<file path="src/rtl/axi4lite_arbiter.sv">
// Two-requester AXI4-Lite arbiter in front of a single shared AXI4-Lite slave.
// Only one transaction is in flight at a time. Requesters are served round-robin,
// and within the winning requester a write is served before a read.
module axi4lite_arbiter #(
  parameter int DATA_WIDTH = 32,
  parameter int ADDR_WIDTH = 6
) (
  input  logic                  s_axi_aclk,
  input  logic                  s_axi_aresetn,
  // requester 0
  input  logic [ADDR_WIDTH-1:0] s0_axi_awaddr,
  input  logic                  s0_axi_awvalid,
  output logic                  s0_axi_awready,
  input  logic [DATA_WIDTH-1:0] s0_axi_wdata,
  input  logic                  s0_axi_wvalid,
  output logic                  s0_axi_wready,
  output logic [1:0]            s0_axi_bresp,
  output logic                  s0_axi_bvalid,
  input  logic                  s0_axi_bready,
  input  logic [ADDR_WIDTH-1:0] s0_axi_araddr,
  input  logic                  s0_axi_arvalid,
  output logic                  s0_axi_arready,
  output logic [DATA_WIDTH-1:0] s0_axi_rdata,
  output logic                  s0_axi_rvalid,
  input  logic                  s0_axi_rready,
  // requester 1
  input  logic [ADDR_WIDTH-1:0] s1_axi_awaddr,
  input  logic                  s1_axi_awvalid,
  output logic                  s1_axi_awready,
  input  logic [DATA_WIDTH-1:0] s1_axi_wdata,
  input  logic                  s1_axi_wvalid,
  output logic                  s1_axi_wready,
  output logic [1:0]            s1_axi_bresp,
  output logic                  s1_axi_bvalid,
  input  logic                  s1_axi_bready,
  input  logic [ADDR_WIDTH-1:0] s1_axi_araddr,
  input  logic                  s1_axi_arvalid,
  output logic                  s1_axi_arready,
  output logic [DATA_WIDTH-1:0] s1_axi_rdata,
  output logic                  s1_axi_rvalid,
  input  logic                  s1_axi_rready,
  // shared slave
  output logic [ADDR_WIDTH-1:0] m_axi_awaddr,
  output logic                  m_axi_awvalid,
  input  logic                  m_axi_awready,
  output logic [DATA_WIDTH-1:0] m_axi_wdata,
  output logic                  m_axi_wvalid,
  input  logic                  m_axi_wready,
  input  logic [1:0]            m_axi_bresp,
  input  logic                  m_axi_bvalid,
  output logic                  m_axi_bready,
  output logic [ADDR_WIDTH-1:0] m_axi_araddr,
  output logic                  m_axi_arvalid,
  input  logic                  m_axi_arready,
  input  logic [DATA_WIDTH-1:0] m_axi_rdata,
  input  logic                  m_axi_rvalid,
  output logic                  m_axi_rready,
  // status
  output logic [1:0]            grant,
  output logic                  busy
);

  typedef enum logic [2:0] {IDLE, WR_ADDR, WR_RESP, RD_ADDR, RD_DATA} state_t;

  state_t state;
  logic   last_owner;
  logic   aw_done;
  logic   w_done;

  // request decode and round-robin pick
  logic wreq0, wreq1, req0, req1;
  logic win, win_wr;

  assign wreq0  = s0_axi_awvalid & s0_axi_wvalid;
  assign wreq1  = s1_axi_awvalid & s1_axi_wvalid;
  assign req0   = wreq0 | s0_axi_arvalid;
  assign req1   = wreq1 | s1_axi_arvalid;
  assign win    = (req0 & req1) ? ~last_owner : req1;
  assign win_wr = win ? wreq1 : wreq0;

  // owner-side view, selected by the registered grant
  logic                  owner;
  logic [ADDR_WIDTH-1:0] own_awaddr, own_araddr;
  logic [DATA_WIDTH-1:0] own_wdata;
  logic                  own_awvalid, own_wvalid, own_bready, own_arvalid, own_rready;

  assign owner       = grant[1];
  assign own_awaddr  = owner ? s1_axi_awaddr  : s0_axi_awaddr;
  assign own_awvalid = owner ? s1_axi_awvalid : s0_axi_awvalid;
  assign own_wdata   = owner ? s1_axi_wdata   : s0_axi_wdata;
  assign own_wvalid  = owner ? s1_axi_wvalid  : s0_axi_wvalid;
  assign own_bready  = owner ? s1_axi_bready  : s0_axi_bready;
  assign own_araddr  = owner ? s1_axi_araddr  : s0_axi_araddr;
  assign own_arvalid = owner ? s1_axi_arvalid : s0_axi_arvalid;
  assign own_rready  = owner ? s1_axi_rready  : s0_axi_rready;

  // signals returned toward the owner before steering by grant
  logic                  ret_awready, ret_wready, ret_bvalid, ret_arready, ret_rvalid;
  logic [1:0]            ret_bresp;
  logic [DATA_WIDTH-1:0] ret_rdata;

  logic aw_hs, w_hs;
  assign aw_hs = m_axi_awvalid & m_axi_awready;
  assign w_hs  = m_axi_wvalid  & m_axi_wready;
  assign busy  = (state != IDLE);

  // combinational forwarding between the owner and the slave for the current phase
  always_comb begin
    m_axi_awaddr  = '0;
    m_axi_awvalid = 1'b0;
    m_axi_wdata   = '0;
    m_axi_wvalid  = 1'b0;
    m_axi_bready  = 1'b0;
    m_axi_araddr  = '0;
    m_axi_arvalid = 1'b0;
    m_axi_rready  = 1'b0;
    ret_awready   = 1'b0;
    ret_wready    = 1'b0;
    ret_bvalid    = 1'b0;
    ret_bresp     = 2'b00;
    ret_arready   = 1'b0;
    ret_rvalid    = 1'b0;
    ret_rdata     = '0;
    case (state)
      WR_ADDR: begin
        // a channel already accepted stays silent until the response phase
        m_axi_awvalid = own_awvalid & ~aw_done;
        m_axi_awaddr  = (own_awvalid & ~aw_done) ? own_awaddr : '0;
        m_axi_wvalid  = own_wvalid & ~w_done;
        m_axi_wdata   = (own_wvalid & ~w_done) ? own_wdata : '0;
        ret_awready   = m_axi_awready & ~aw_done;
        ret_wready    = m_axi_wready & ~w_done;
      end
      WR_RESP: begin
        m_axi_bready = own_bready;
        ret_bvalid   = m_axi_bvalid;
        ret_bresp    = m_axi_bresp;
      end
      RD_ADDR: begin
        m_axi_arvalid = own_arvalid;
        m_axi_araddr  = own_arvalid ? own_araddr : '0;
        ret_arready   = m_axi_arready;
      end
      RD_DATA: begin
        m_axi_rready = own_rready;
        ret_rvalid   = m_axi_rvalid;
        ret_rdata    = m_axi_rdata;
      end
      default: ;
    endcase
  end

  // steer returned signals to the granted requester; the other sees zeros
  assign s0_axi_awready = ret_awready & grant[0];
  assign s0_axi_wready  = ret_wready  & grant[0];
  assign s0_axi_bvalid  = ret_bvalid  & grant[0];
  assign s0_axi_bresp   = grant[0] ? ret_bresp : 2'b00;
  assign s0_axi_arready = ret_arready & grant[0];
  assign s0_axi_rvalid  = ret_rvalid  & grant[0];
  assign s0_axi_rdata   = grant[0] ? ret_rdata : '0;
  assign s1_axi_awready = ret_awready & grant[1];
  assign s1_axi_wready  = ret_wready  & grant[1];
  assign s1_axi_bvalid  = ret_bvalid  & grant[1];
  assign s1_axi_bresp   = grant[1] ? ret_bresp : 2'b00;
  assign s1_axi_arready = ret_arready & grant[1];
  assign s1_axi_rvalid  = ret_rvalid  & grant[1];
  assign s1_axi_rdata   = grant[1] ? ret_rdata : '0;

  // transaction FSM: arbitration, handshake tracking and round-robin history
  always_ff @(posedge s_axi_aclk or negedge s_axi_aresetn) begin
    if (!s_axi_aresetn) begin
      state      <= IDLE;
      grant      <= 2'b00;
      last_owner <= 1'b1;
      aw_done    <= 1'b0;
      w_done     <= 1'b0;
    end else begin
      case (state)
        IDLE: begin
          if (req0 | req1) begin
            grant <= win ? 2'b10 : 2'b01;
            state <= win_wr ? WR_ADDR : RD_ADDR;
          end
        end
        WR_ADDR: begin
          if ((aw_done | aw_hs) & (w_done | w_hs)) begin
            state   <= WR_RESP;
            aw_done <= 1'b0;
            w_done  <= 1'b0;
          end else begin
            if (aw_hs) aw_done <= 1'b1;
            if (w_hs)  w_done  <= 1'b1;
          end
        end
        WR_RESP: begin
          if (m_axi_bvalid & m_axi_bready) begin
            state      <= IDLE;
            last_owner <= grant[1];
            grant      <= 2'b00;
          end
        end
        RD_ADDR: begin
          if (m_axi_arvalid & m_axi_arready) state <= RD_DATA;
        end
        RD_DATA: begin
          if (m_axi_rvalid & m_axi_rready) begin
            state      <= IDLE;
            last_owner <= grant[1];
            grant      <= 2'b00;
          end
        end
        default: state <= IDLE;
      endcase
    end
  end

endmodule

</file>
<file path="config.mk">
export PLATFORM = ihp-sg13g2
export DESIGN_NAME = axi4lite_arbiter
export DESIGN_NICKNAME = d
export VERILOG_FILES = /design/src/rtl/axi4lite_arbiter.sv
export SDC_FILE = /design/constraint.sdc
export NUM_CORES = 1
export LEC_CHECK = 0
export ABC_AREA = 1
export ABC_CLOCK_PERIOD_IN_PS = 2860
export BUFFER_PORTS_ARGS = -buffer_cell sg13g2_buf_2
export CAP_MARGIN = 20
export CORE_MARGIN = 24
export CORE_UTILIZATION = 39
export CTS_CLUSTER_DIAMETER = 120
export DETAILED_ROUTE_END_ITERATION = 16
export GPL_ROUTABILITY_DRIVEN = 0
export PLACE_DENSITY = 0.86
export SYNTH_ARGS = -nofsm -noshare
export SYNTH_HDL_FRONTEND = slang
export SYNTH_SLANG_ARGS = --single-unit
</file>
<file path="constraint.sdc">
create_clock -name s_axi_aclk -period 2.86 [get_ports s_axi_aclk]
set_clock_uncertainty 0.05 [all_clocks]
set_input_delay 0.286 -clock s_axi_aclk [delete_from_list [all_inputs] [get_ports s_axi_aclk]]
set_output_delay 0.286 -clock s_axi_aclk [all_outputs]
set_load 0.01 [all_outputs]
</file>
==> metrics.txt, run 1 <==
Worst Path Arrival=1530 ps; # rows=23; cells along the critical path=nor2_2 > nand3_1 > nor2b_2 > inv_2 > buf_1 > buf_1 > buf_1 > a21oi_1 > buf_2; Synth top area share=0.242; DR iter-0 viols=307; Final Max Tran Viols=0; Worst Path Max Fanout=8; Syn Area/Cell=8.90 um2; Mapped Cells=378; first-pass GRT wire length=24.4 mm; xor and xnor area share after synthesis=0; Max Clk Rate=0.536 GHz; Simple-Gate Fraction of Synth Area=0.550; Post-CTS Hold Buffers=0; leakage=174 nW; Setup Crit Path Kind=reg2out; Hold Violations, Final=0; hold_sp=last_owner$_DFFE_PN1P_; multiplexer share of the synthesized area=0.00539; Req. time, crit path=2520 ps; CTS tree=done; #FFs+latches synth=8; # setup viols final=0; minimum clock period=1870 ps; Layout Nets=801; Synth cell types=21; die height=141 um; vias in the first global route=3157; Hold Path Sink=last_owner$_DFFE_PN1P_; Final ANT Viol Nets=0; tap cells=0; Critical Path Source Type=flop; hold crit path type=reg2reg; top cells by area, synth=nand2_1, nor3_1, a21oi_1; Clock Latency Late Sink=160 ps; die width=141 um; crit end category=output pin; most common cell after layout, fill and taps aside=buf_2; relative slew slack=0.914; DR pass1 iterations=4; Worst-path clk slew=40 ps; power after layout=1.28 mW; Die ar.=19900 um2; power per cell area=217 nW/um2; Syn Nets=517; Max rail drop VDD=2690 uV; Core ar.=8050 um2; pins over their fanout limit=0; via count=3391; share of layout cells above drive strength 1=0.438; Worst R2R Start=grant[1]$_DFFE_PN0P_; largest net degree at the start of global routing=9; Via density=5.14; CP most frequent cell=buf_1; synthesized cell area=3370 um2; H-tree Lvls=1; # port buffers=268; main combinational cell family by area after synthesis=simple AND/OR/NAND/NOR gates; post-detail-place hpwl=16.2 mm; fill count=445; I/O pins=269; initial antenna violation count=0; DRC Markers=0; GRT Residual Overflow=0; Diodes inserted=0; Worst path slowest cell=dfrbpq_1; Worst-Margin Slew=215 ps; fin crit share=0.653; area leader, netlist=nand2_1; # Post-CTS Setup Buffers=0; area delta synth->final=75.0%; Max Cap Viol=0; Max stage delay on crit path=230 ps; clk sink count=8; RSZ-0062 raised after global routing=false; compound-gate portion of the synthesized area=0.157; total CTS buffers=3; commonest cells after routing, fill and taps aside=buf_2, nand2_1, nor3_1; R2R Setup Slk=1420 ps; starting density of the core=0.418; register area share after synthesis=0.116; Post-CTS Resized=0; DRT Wirelength=17.9 mm; worst hold path cell count=2; Max Root-Sink Buffers=2; Avg WL per Cell=27.1 um; outcome=completed; post-route setup TNS=0 ps; Root Driver=buf_4; Total GRT Usage=0.114; YS warnings=1; reg2reg path depth=10; reg-to-reg critical path endpoint=grant[1]$_DFFE_PN0P_
==> through the flow <==
stage	instances	setup WS [ps]	instance area [um2]	hold WS (ps)	util
after floorplan	378	1670	3370	217	-
after global placement	657	1270	5850	235	0.726
after detailed placement	657	1180	5850	237	0.726
after CTS	660	985	5890	252	0.731
after global routing	660	819	5890	272	0.731
final	660	993	5890	251	0.731
==> worst max path at each step <==
stage                    startpoint         endpoint  slack, ps  cells past startpoint
2_1_floorplan  grant[1]$_DFFE_PN0P_  m_axi_wdata[10]       1670                      6
3_3_place_gp   grant[1]$_DFFE_PN0P_   m_axi_wdata[3]       1270                      8
3_5_place_dp   state[1]$_DFFE_PN0P_   m_axi_wdata[3]       1180                      9
4_1_cts        state[1]$_DFFE_PN0P_   m_axi_wdata[3]        980                      9
5_1_grt        state[1]$_DFFE_PN0P_   m_axi_wdata[1]        820                      9
6_report       state[1]$_DFFE_PN0P_   m_axi_wdata[3]        990                      9
==> registers in the layout, indices dropped and copies added, names as in the netlist <==
register,count
aw_done,1
w_done,1
state,3
last_owner,1
grant,2
==> final cells by class <==
class	instances	area (um2)	area share
timing repair buffer	308	2720	0.462
multi-input combinational	280	2400	0.407
sequential	8	392	0.0665
inverter	61	334	0.0567
clock buffer	3	43.5	0.00739
==> logic make-up (layout without fill, tap and decap cells) <==
group,after synthesis,in the layout
and+or+nand+nor,221,221
buffers and inverters,90,372
AOI/OAI and AO/OA,58,58
DFF,8,8
muxes,1,1
==> layer usage <==
metal	track usage	part of all wire	routed length, um
Metal3	0.213	0.54	9680
Metal4	0	0.018	323
Metal5	0	0	0
Metal2	0.245	0.44	7900
==> Yosys cell counts <==
master    count
a21oi_1      47
a22oi_1       2
and2_1        2
buf_1        20
buf_2         8
buf_8         1
dfrbpq_1      8
inv_1        60
inv_2         1
mux2_1        1
nand2_1     112
nand2_2       9
nand2b_1      1
nand3_1       6
nor2_1        4
nor2_2        2
nor2b_2       2
nor3_1       78
nor3_2        4
o21ai_1       9
or2_1         1
==> critical path: cells and delay by family, from the launching register on <==
| family | cells | cell delay [ps] |
|---|---|---|
| buffers and inverters | 5 | 630 |
| AOI/OAI and AO/OA | 1 | 100 |
| DFF | 1 | 230 |
| and+or+nand+nor | 3 | 400 |
==> report_power, final <==
| group | internal, mW | switching, mW |
|---|---|---|
| clock | 0.0384 | 0.0268 |
| sequential | 0.232 | 0.0317 |
| combinational | 0.337 | 0.612 |
| total | 0.608 | 0.670 |
Power figures use the tool's default switching activity.
==> run 2: changes to the inputs <==
ABC_AREA = 0   (was 1)
ABC_CLOCK_PERIOD_IN_PS = 1850   (was 2860)
CORE_UTILIZATION = 36   (was 39)
PLACE_DENSITY = 0.8   (was 0.86)
clock period = 1.85 ns   (was 2.86 ns; I/O delays follow)
==> run 2 against run 1 <==
  * Critical path depth decreased by 1
  * Sequential share of layout area increased by 0.23 points
  * Final area decreased by 3.4%
  * Critical endpoint is now m_axi_wdata[28]
  * Highest routed layer unchanged
==> metrics.txt, run 2 <==
outcome=completed; Req. time, crit path=1620 ps (-900 ps); Syn Area/Cell=10.4 um2 (+17%); Worst-path clk slew=30 ps (about the same); CTS tree=done; Total GRT Usage=0.109 (-0.00538); top cells by count, synth=and2_1, nor2_1, a21oi_1, nor2b_1, buf_1; GRT Residual Overflow=0 (unchanged); DR pass1 iterations=5 (+1); Setup Crit Path Kind=reg2out; fin crit share=0.884; via count=3132 (-7.6%); area delta synth->final=71.2%; synthesized cell area=3320 um2 (-1.2%); Net Sw Power=0.713 mW (+6.3%); hold crit path type=in2reg; post-route setup TNS=0 ps (unchanged); #FFs+latches synth=8 (unchanged); Critical Path Sink=m_axi_wdata[28]; largest reg by FF count=state; register area share after synthesis=0.118 (+0.00147); Die ar.=20800 um2 (+4.6%); share of layout cells above drive strength 1=0.463 (+0.0252); starting density of the core=0.382 (-0.0362); power per cell area=280 nW/um2 (+29%); die height=144 um (+2.3%); Max Cap Viol=0 (unchanged); DR iter-0 viols=218 (-29%); Diodes inserted=0 (unchanged); largest net degree at the start of global routing=9 (unchanged); RSZ-0062 raised after global routing=false; Max Root-Sink Buffers=2 (unchanged); reg2reg path depth=6 (-4); clk sink count=8 (unchanged); first-pass GRT wire length=24.6 mm (+0.98%); Final ANT Viol Nets=0 (unchanged); Critical Path Source Type=flop; Worst R2R Start=grant[1]$_DFFE_PN0P_; Final Max Tran Viols=0 (unchanged); DRT Metal2 WL=8.80 mm (+11%); biggest regs=state x3, grant x2; commonest cells after routing, fill and taps aside=buf_2, and2_1, nor2_1; dpl cells=593 (-9.7%); Metal4 WL=525 um (+63%); Max Clk Rate=0.612 GHz; # rows=24 (+4.3%); Post-CTS Resized=0 (unchanged); Avg WL per Cell=29.5 um (+8.8%); # port buffers=268 (unchanged); pins over their fanout limit=0 (unchanged); minimum clock period=1630 ps; die width=144 um (+2.3%); Worst-Margin Slew=241 ps (+25.3 ps); Finished Layout Cells=596 (-9.7%); sequential power share=0.244 (+0.038); most common cell in the netlist=and2_1; top cells by area, synth=and2_1, a21oi_1, nor2b_1; Int Pwr=0.881 mW (+45%); reg-to-reg critical path endpoint=state[2]$_DFFE_PN0P_; Root Driver=buf_4; initial antenna violation count=0 (unchanged); post-detail-place hpwl=16.2 mm (-0.43%); fill count=535 (+20%); Hold Violations, Final=0 (unchanged); YS warnings=1 (unchanged); most common cell after layout, fill and taps aside=buf_2; Post-CTS Hold Buffers=0 (unchanged); Max stage delay on crit path=220 ps (about the same); Synth cell types=27 (+29%); Core ar.=8710 um2 (+8.1%); Final Hold Slack=209 ps (-42.8 ps); DRT Wirelength=17.6 mm (-1.7%); Largest register FFs=3 (unchanged); Worst Path Max Fanout=8 (unchanged); cells along the critical path=nor2_2 > nand2_1 > nor2_1 > nand2_2 > buf_1 > buf_1 > nor2_1 > buf_2; crit path launch=state[1]$_DFFE_PN0P_; Via density=5.26 (+2.3%); leakage=225 nW (+29%); vias in the first global route=2956 (-6.4%); clock power share=0.061 (+0.010); total CTS buffers=3 (unchanged); R2R Setup Slk=590 ps (-830 ps); # Post-CTS Setup Buffers=0 (unchanged); combinational power share=0.696 (-0.046); # setup viols final=0 (unchanged); Worst path slowest cell=dfrbpq_1; Mapped Cells=319 (-16%); Syn Nets=458 (-11%); H-tree Lvls=1 (unchanged); relative slew slack=0.904 (-0.0101); DRC Markers=0 (unchanged); Max rail drop VDD=5430 uV (+100%); I/O pins=269 (unchanged); area leader, netlist=and2_1; Worst Path Arrival=1400 ps (-130 ps); switching share of power=0.447 (-0.0773); ys flop type=dfrbpq_1; Synth top area share=0.227 (-0.0150); Layout Nets=737 (-8.0%); Metal3 WL=8.27 mm (-15%); crit end category=output pin; Clock Latency Late Sink=160 ps (about the same); tap cells=0 (unchanged)
-- run 2: cell types whose count changed in the layout (fill, tap and decap cells not counted), moves of 11 or more --
cell     change
nand2_1    -104
and2_1      +81
nor3_1      -77
inv_1       -53
nor2_1      +47
nor2b_1     +45
buf_1       -11
-- run 2: worst max-delay path, delay by kind of cell, from the launching register on --
| kind | cells | cell delay (ps) |
|---|---|---|
| buf+inv | 3 | 410 |
| flops | 1 | 220 |
| simple gates | 5 | 600 |
-- run 2: kinds of logic (layout without fill, tap and decap cells) --
family                 count (synthesis)  in the layout  share of synthesized area
AO/OA/AOI/OAI                         67             67                      0.195
AND/OR/NAND/NOR                      207            207                      0.546
flip-flops                             8              8                      0.118
buffers and inverters                 32            309                      0.113
multiplexers                           5              5                     0.0278
-- run 2: how the worst min path moves through the flow --
| stage | end | slack, ps | start | cells past startpoint |
|---|---|---|---|---|
| 6_report | w_done$_DFFE_PN0P_ | 210 | m_axi_wready | 3 |
| 5_1_grt | last_owner$_DFFE_PN1P_ | 210 | s0_axi_bready | 3 |
| 4_1_cts | w_done$_DFFE_PN0P_ | 200 | m_axi_wready | 3 |
| 3_5_place_dp | last_owner$_DFFE_PN1P_ | 250 | last_owner$_DFFE_PN1P_ | 2 |
| 3_3_place_gp | last_owner$_DFFE_PN1P_ | 260 | last_owner$_DFFE_PN1P_ | 2 |
| 2_1_floorplan | aw_done$_DFFE_PN0P_ | 230 | s_axi_aresetn | 0 |
-- run 2: power groups by stage --
stage	clock network [mW]	registers (mW)	logic, mW
after floorplan	0	0.387	0.699
after global placement	0	0.389	1.07
after detailed placement	0	0.391	1.10
after CTS	0.0980	0.388	1.11
after global routing	0.106	0.396	1.23
final	0.0971	0.388	1.11
-- run 2: per-stage QoR --
| stage | area, um2 | power [mW] | worst slack [ps] | util |
|---|---|---|---|---|
| after global placement | 5650 | 1.46 | 480 | 0.649 |
| after global routing | 5690 | 1.73 | 50.2 | 0.654 |
| after detailed placement | 5650 | 1.49 | 402 | 0.649 |
| after CTS | 5690 | 1.59 | 218 | 0.654 |
| final | 5690 | 1.59 | 215 | 0.654 |
| after floorplan | 3320 | 1.09 | 750 | - |
-- run 2: cell type report --
cell class                      instances  area [um2]  share of cell area
Timing Repair Buffer                  298        2650               0.466
Clock buffer                            3        43.5             0.00765
Sequential cell                         8         392              0.0689
Inverter                                8        49.0             0.00861
Multi-Input combinational cell        279        2560               0.449
-- run 2: routing by layer --
metal,vias to the layer above,GRT usage,share of wire
Metal3,106,0.180,0.47
Metal5,-,0,0
Metal4,0,0,0.030
Metal2,1438,0.263,0.50
Metal1,1588,-,-
==> run 3: changes to the inputs <==
ABC_CLOCK_PERIOD_IN_PS = 2100   (was 1850)
CORE_UTILIZATION = 39   (was 36)
PLACE_DENSITY = 0.87   (was 0.8)
clock period = 2.1 ns   (was 1.85 ns; I/O delays follow)
==> run 3 against run 2 <==
  * Critical endpoint is now m_axi_wdata[14]
  * Final area barely moved
  * Hold slack improved by 21 ps
  * Power fell by 12%
  * Register-to-register slack improved by 190 ps
==> metrics.txt, run 3 (synthesized netlist as in run 2, its figures left out) <==
Cell Area, Placed=5650 um2 (about the same); Final Hold Slack=229 ps (+20.5 ps); Int Pwr=0.775 mW (-12%); Layout Nets=738 (+0.14%); crit end category=output pin; clock power share=0.062 (about the same); dpl cells=594 (+0.17%); Post-CTS Hold Buffers=0 (unchanged); Die ar.=19700 um2 (-5.2%); Core ar.=8010 um2 (-8.0%); Root Driver=buf_4; # port buffers=268 (unchanged); Worst Path Max Fanout=8 (unchanged); Final Cell Area=5700 um2 (about the same); largest net degree at the start of global routing=9 (unchanged); fin crit share=0.829; minimum clock period=1740 ps; Max Root-Sink Buffers=2 (unchanged); CTS tree=done; Max rail drop VDD=5850 uV (+7.8%); Hold Violations, Final=0 (unchanged); DR iter-0 viols=312 (+43%); outcome=completed; initial antenna violation count=0 (unchanged); Diodes inserted=0 (unchanged); via count=3045 (-2.8%); Setup Crit Path Kind=reg2out; Total GRT Usage=0.114 (+0.00534); # Post-CTS Setup Buffers=0 (unchanged); Via density=5.10 (-2.9%); Final WS setup=360 ps (+145 ps); Final Max Tran Viols=0 (unchanged); hold crit path type=in2reg; DR pass1 iterations=4 (-1); post-detail-place hpwl=16.1 mm (-0.18%); Critical Path Source Type=flop; die height=140 um (-2.6%); Clock Latency Late Sink=160 ps (about the same); Net Sw Power=0.631 mW (-11%); Req. time, crit path=1840 ps (+220 ps); relative slew slack=0.896 (-0.00767); Max Clk Rate=0.575 GHz; RSZ-0062 raised after global routing=false; largest reg by FF count=state; tap cells=0 (unchanged); # setup viols final=0 (unchanged); first-pass GRT wire length=23.8 mm (-3.3%); clk sink count=8 (unchanged); leakage=190 nW (-15%); Worst-path clk slew=40 ps (about the same); pins over their fanout limit=0 (unchanged); DRT Wirelength=17.6 mm (+0.18%); vias in the first global route=2928 (-0.95%); Finished Layout Cells=597 (+0.17%); Worst-Margin Slew=260 ps (+19.2 ps); post-route setup TNS=0 ps (unchanged); sequential power share=0.248 (+0.004); die width=140 um (-2.6%); Post-CTS Resized=0 (unchanged); starting density of the core=0.415 (+0.0332); Avg WL per Cell=29.5 um (about the same); power after layout=1.41 mW (-12%); combinational power share=0.690 (-0.006); I/O pins=269 (unchanged); Largest register FFs=3 (unchanged); total CTS buffers=3 (unchanged); area delta synth->final=71.4% (about the same); GRT Residual Overflow=0 (unchanged); Final ANT Viol Nets=0 (unchanged); DRC Markers=0 (unchanged); share of layout cells above drive strength 1=0.461 (-0.00245); H-tree Lvls=1 (unchanged); most common cell after layout, fill and taps aside=buf_2; biggest regs=state x3, grant x2; Max Cap Viol=0 (unchanged); Finished Core Util=0.711 (+0.0575); worst slack at placement=563 ps (+161 ps); power per cell area=247 nW/um2 (-12%); commonest cells after routing, fill and taps aside=buf_2, and2_1, nor2_1; Worst Path Arrival=1480 ps (+80 ps); # rows=23 (-4.2%); switching share of power=0.449 (+0.00180)
## run 3: cell count changes in the layout (fill, tap and decap cells not counted), sizes merged
cell,previous run,this run
buf,301,302
## run 3: layer usage
layer	share of wire	track usage	wire (um)
Metal2	0.50	0.276	8790
Metal3	0.47	0.190	8260
Metal4	0.033	0	574
Metal5	0.00028	0	5
## run 3: layout make-up
cell class	instances	area (um2)
fill	422	2320
inverter	8	49.0
timing repair buffer	299	2660
multi-input combinational	279	2560
clock buffer	3	43.5
sequential	8	392
## run 3: power by group through the flow
| stage | combinational, mW | clock (mW) | sequential (mW) |
|---|---|---|---|
| 3_3_place_gp | 0.935 | 0 | 0.348 |
| 3_5_place_dp | 0.958 | 0 | 0.352 |
| 5_1_grt | 1.07 | 0.0937 | 0.359 |
| 6_report | 0.970 | 0.0871 | 0.349 |
| 2_1_floorplan | 0.616 | 0 | 0.341 |
| 4_1_cts | 0.965 | 0.0887 | 0.349 |
## run 3: critical path, stage by stage (launching register included)
cell	delay, ps
dfrbpq_1	220
nor2_2	150
nand2_1	120
nor2_1	130
nand2_2	150
buf_1	180
buf_1	170
nor2_1	100
buf_2	100
## run 3: final timing paths
path / slack (ps) / startpoint / endpoint / depth (start not counted)
max in group asynchronous: 1720 / s_axi_aresetn / grant[1]$_DFFE_PN0P_ / 1
max: 360 / state[2]$_DFFE_PN0P_ / m_axi_wdata[14] / 8
max reg2reg: 780 / grant[1]$_DFFE_PN0P_ / state[2]$_DFFE_PN0P_ / 6
min: 230 / m_axi_wready / w_done$_DFFE_PN0P_ / 3
min reg2reg: 270 / last_owner$_DFFE_PN1P_ / last_owner$_DFFE_PN1P_ / 2
min in group asynchronous: 250 / s_axi_aresetn / aw_done$_DFFE_PN0P_ / 1
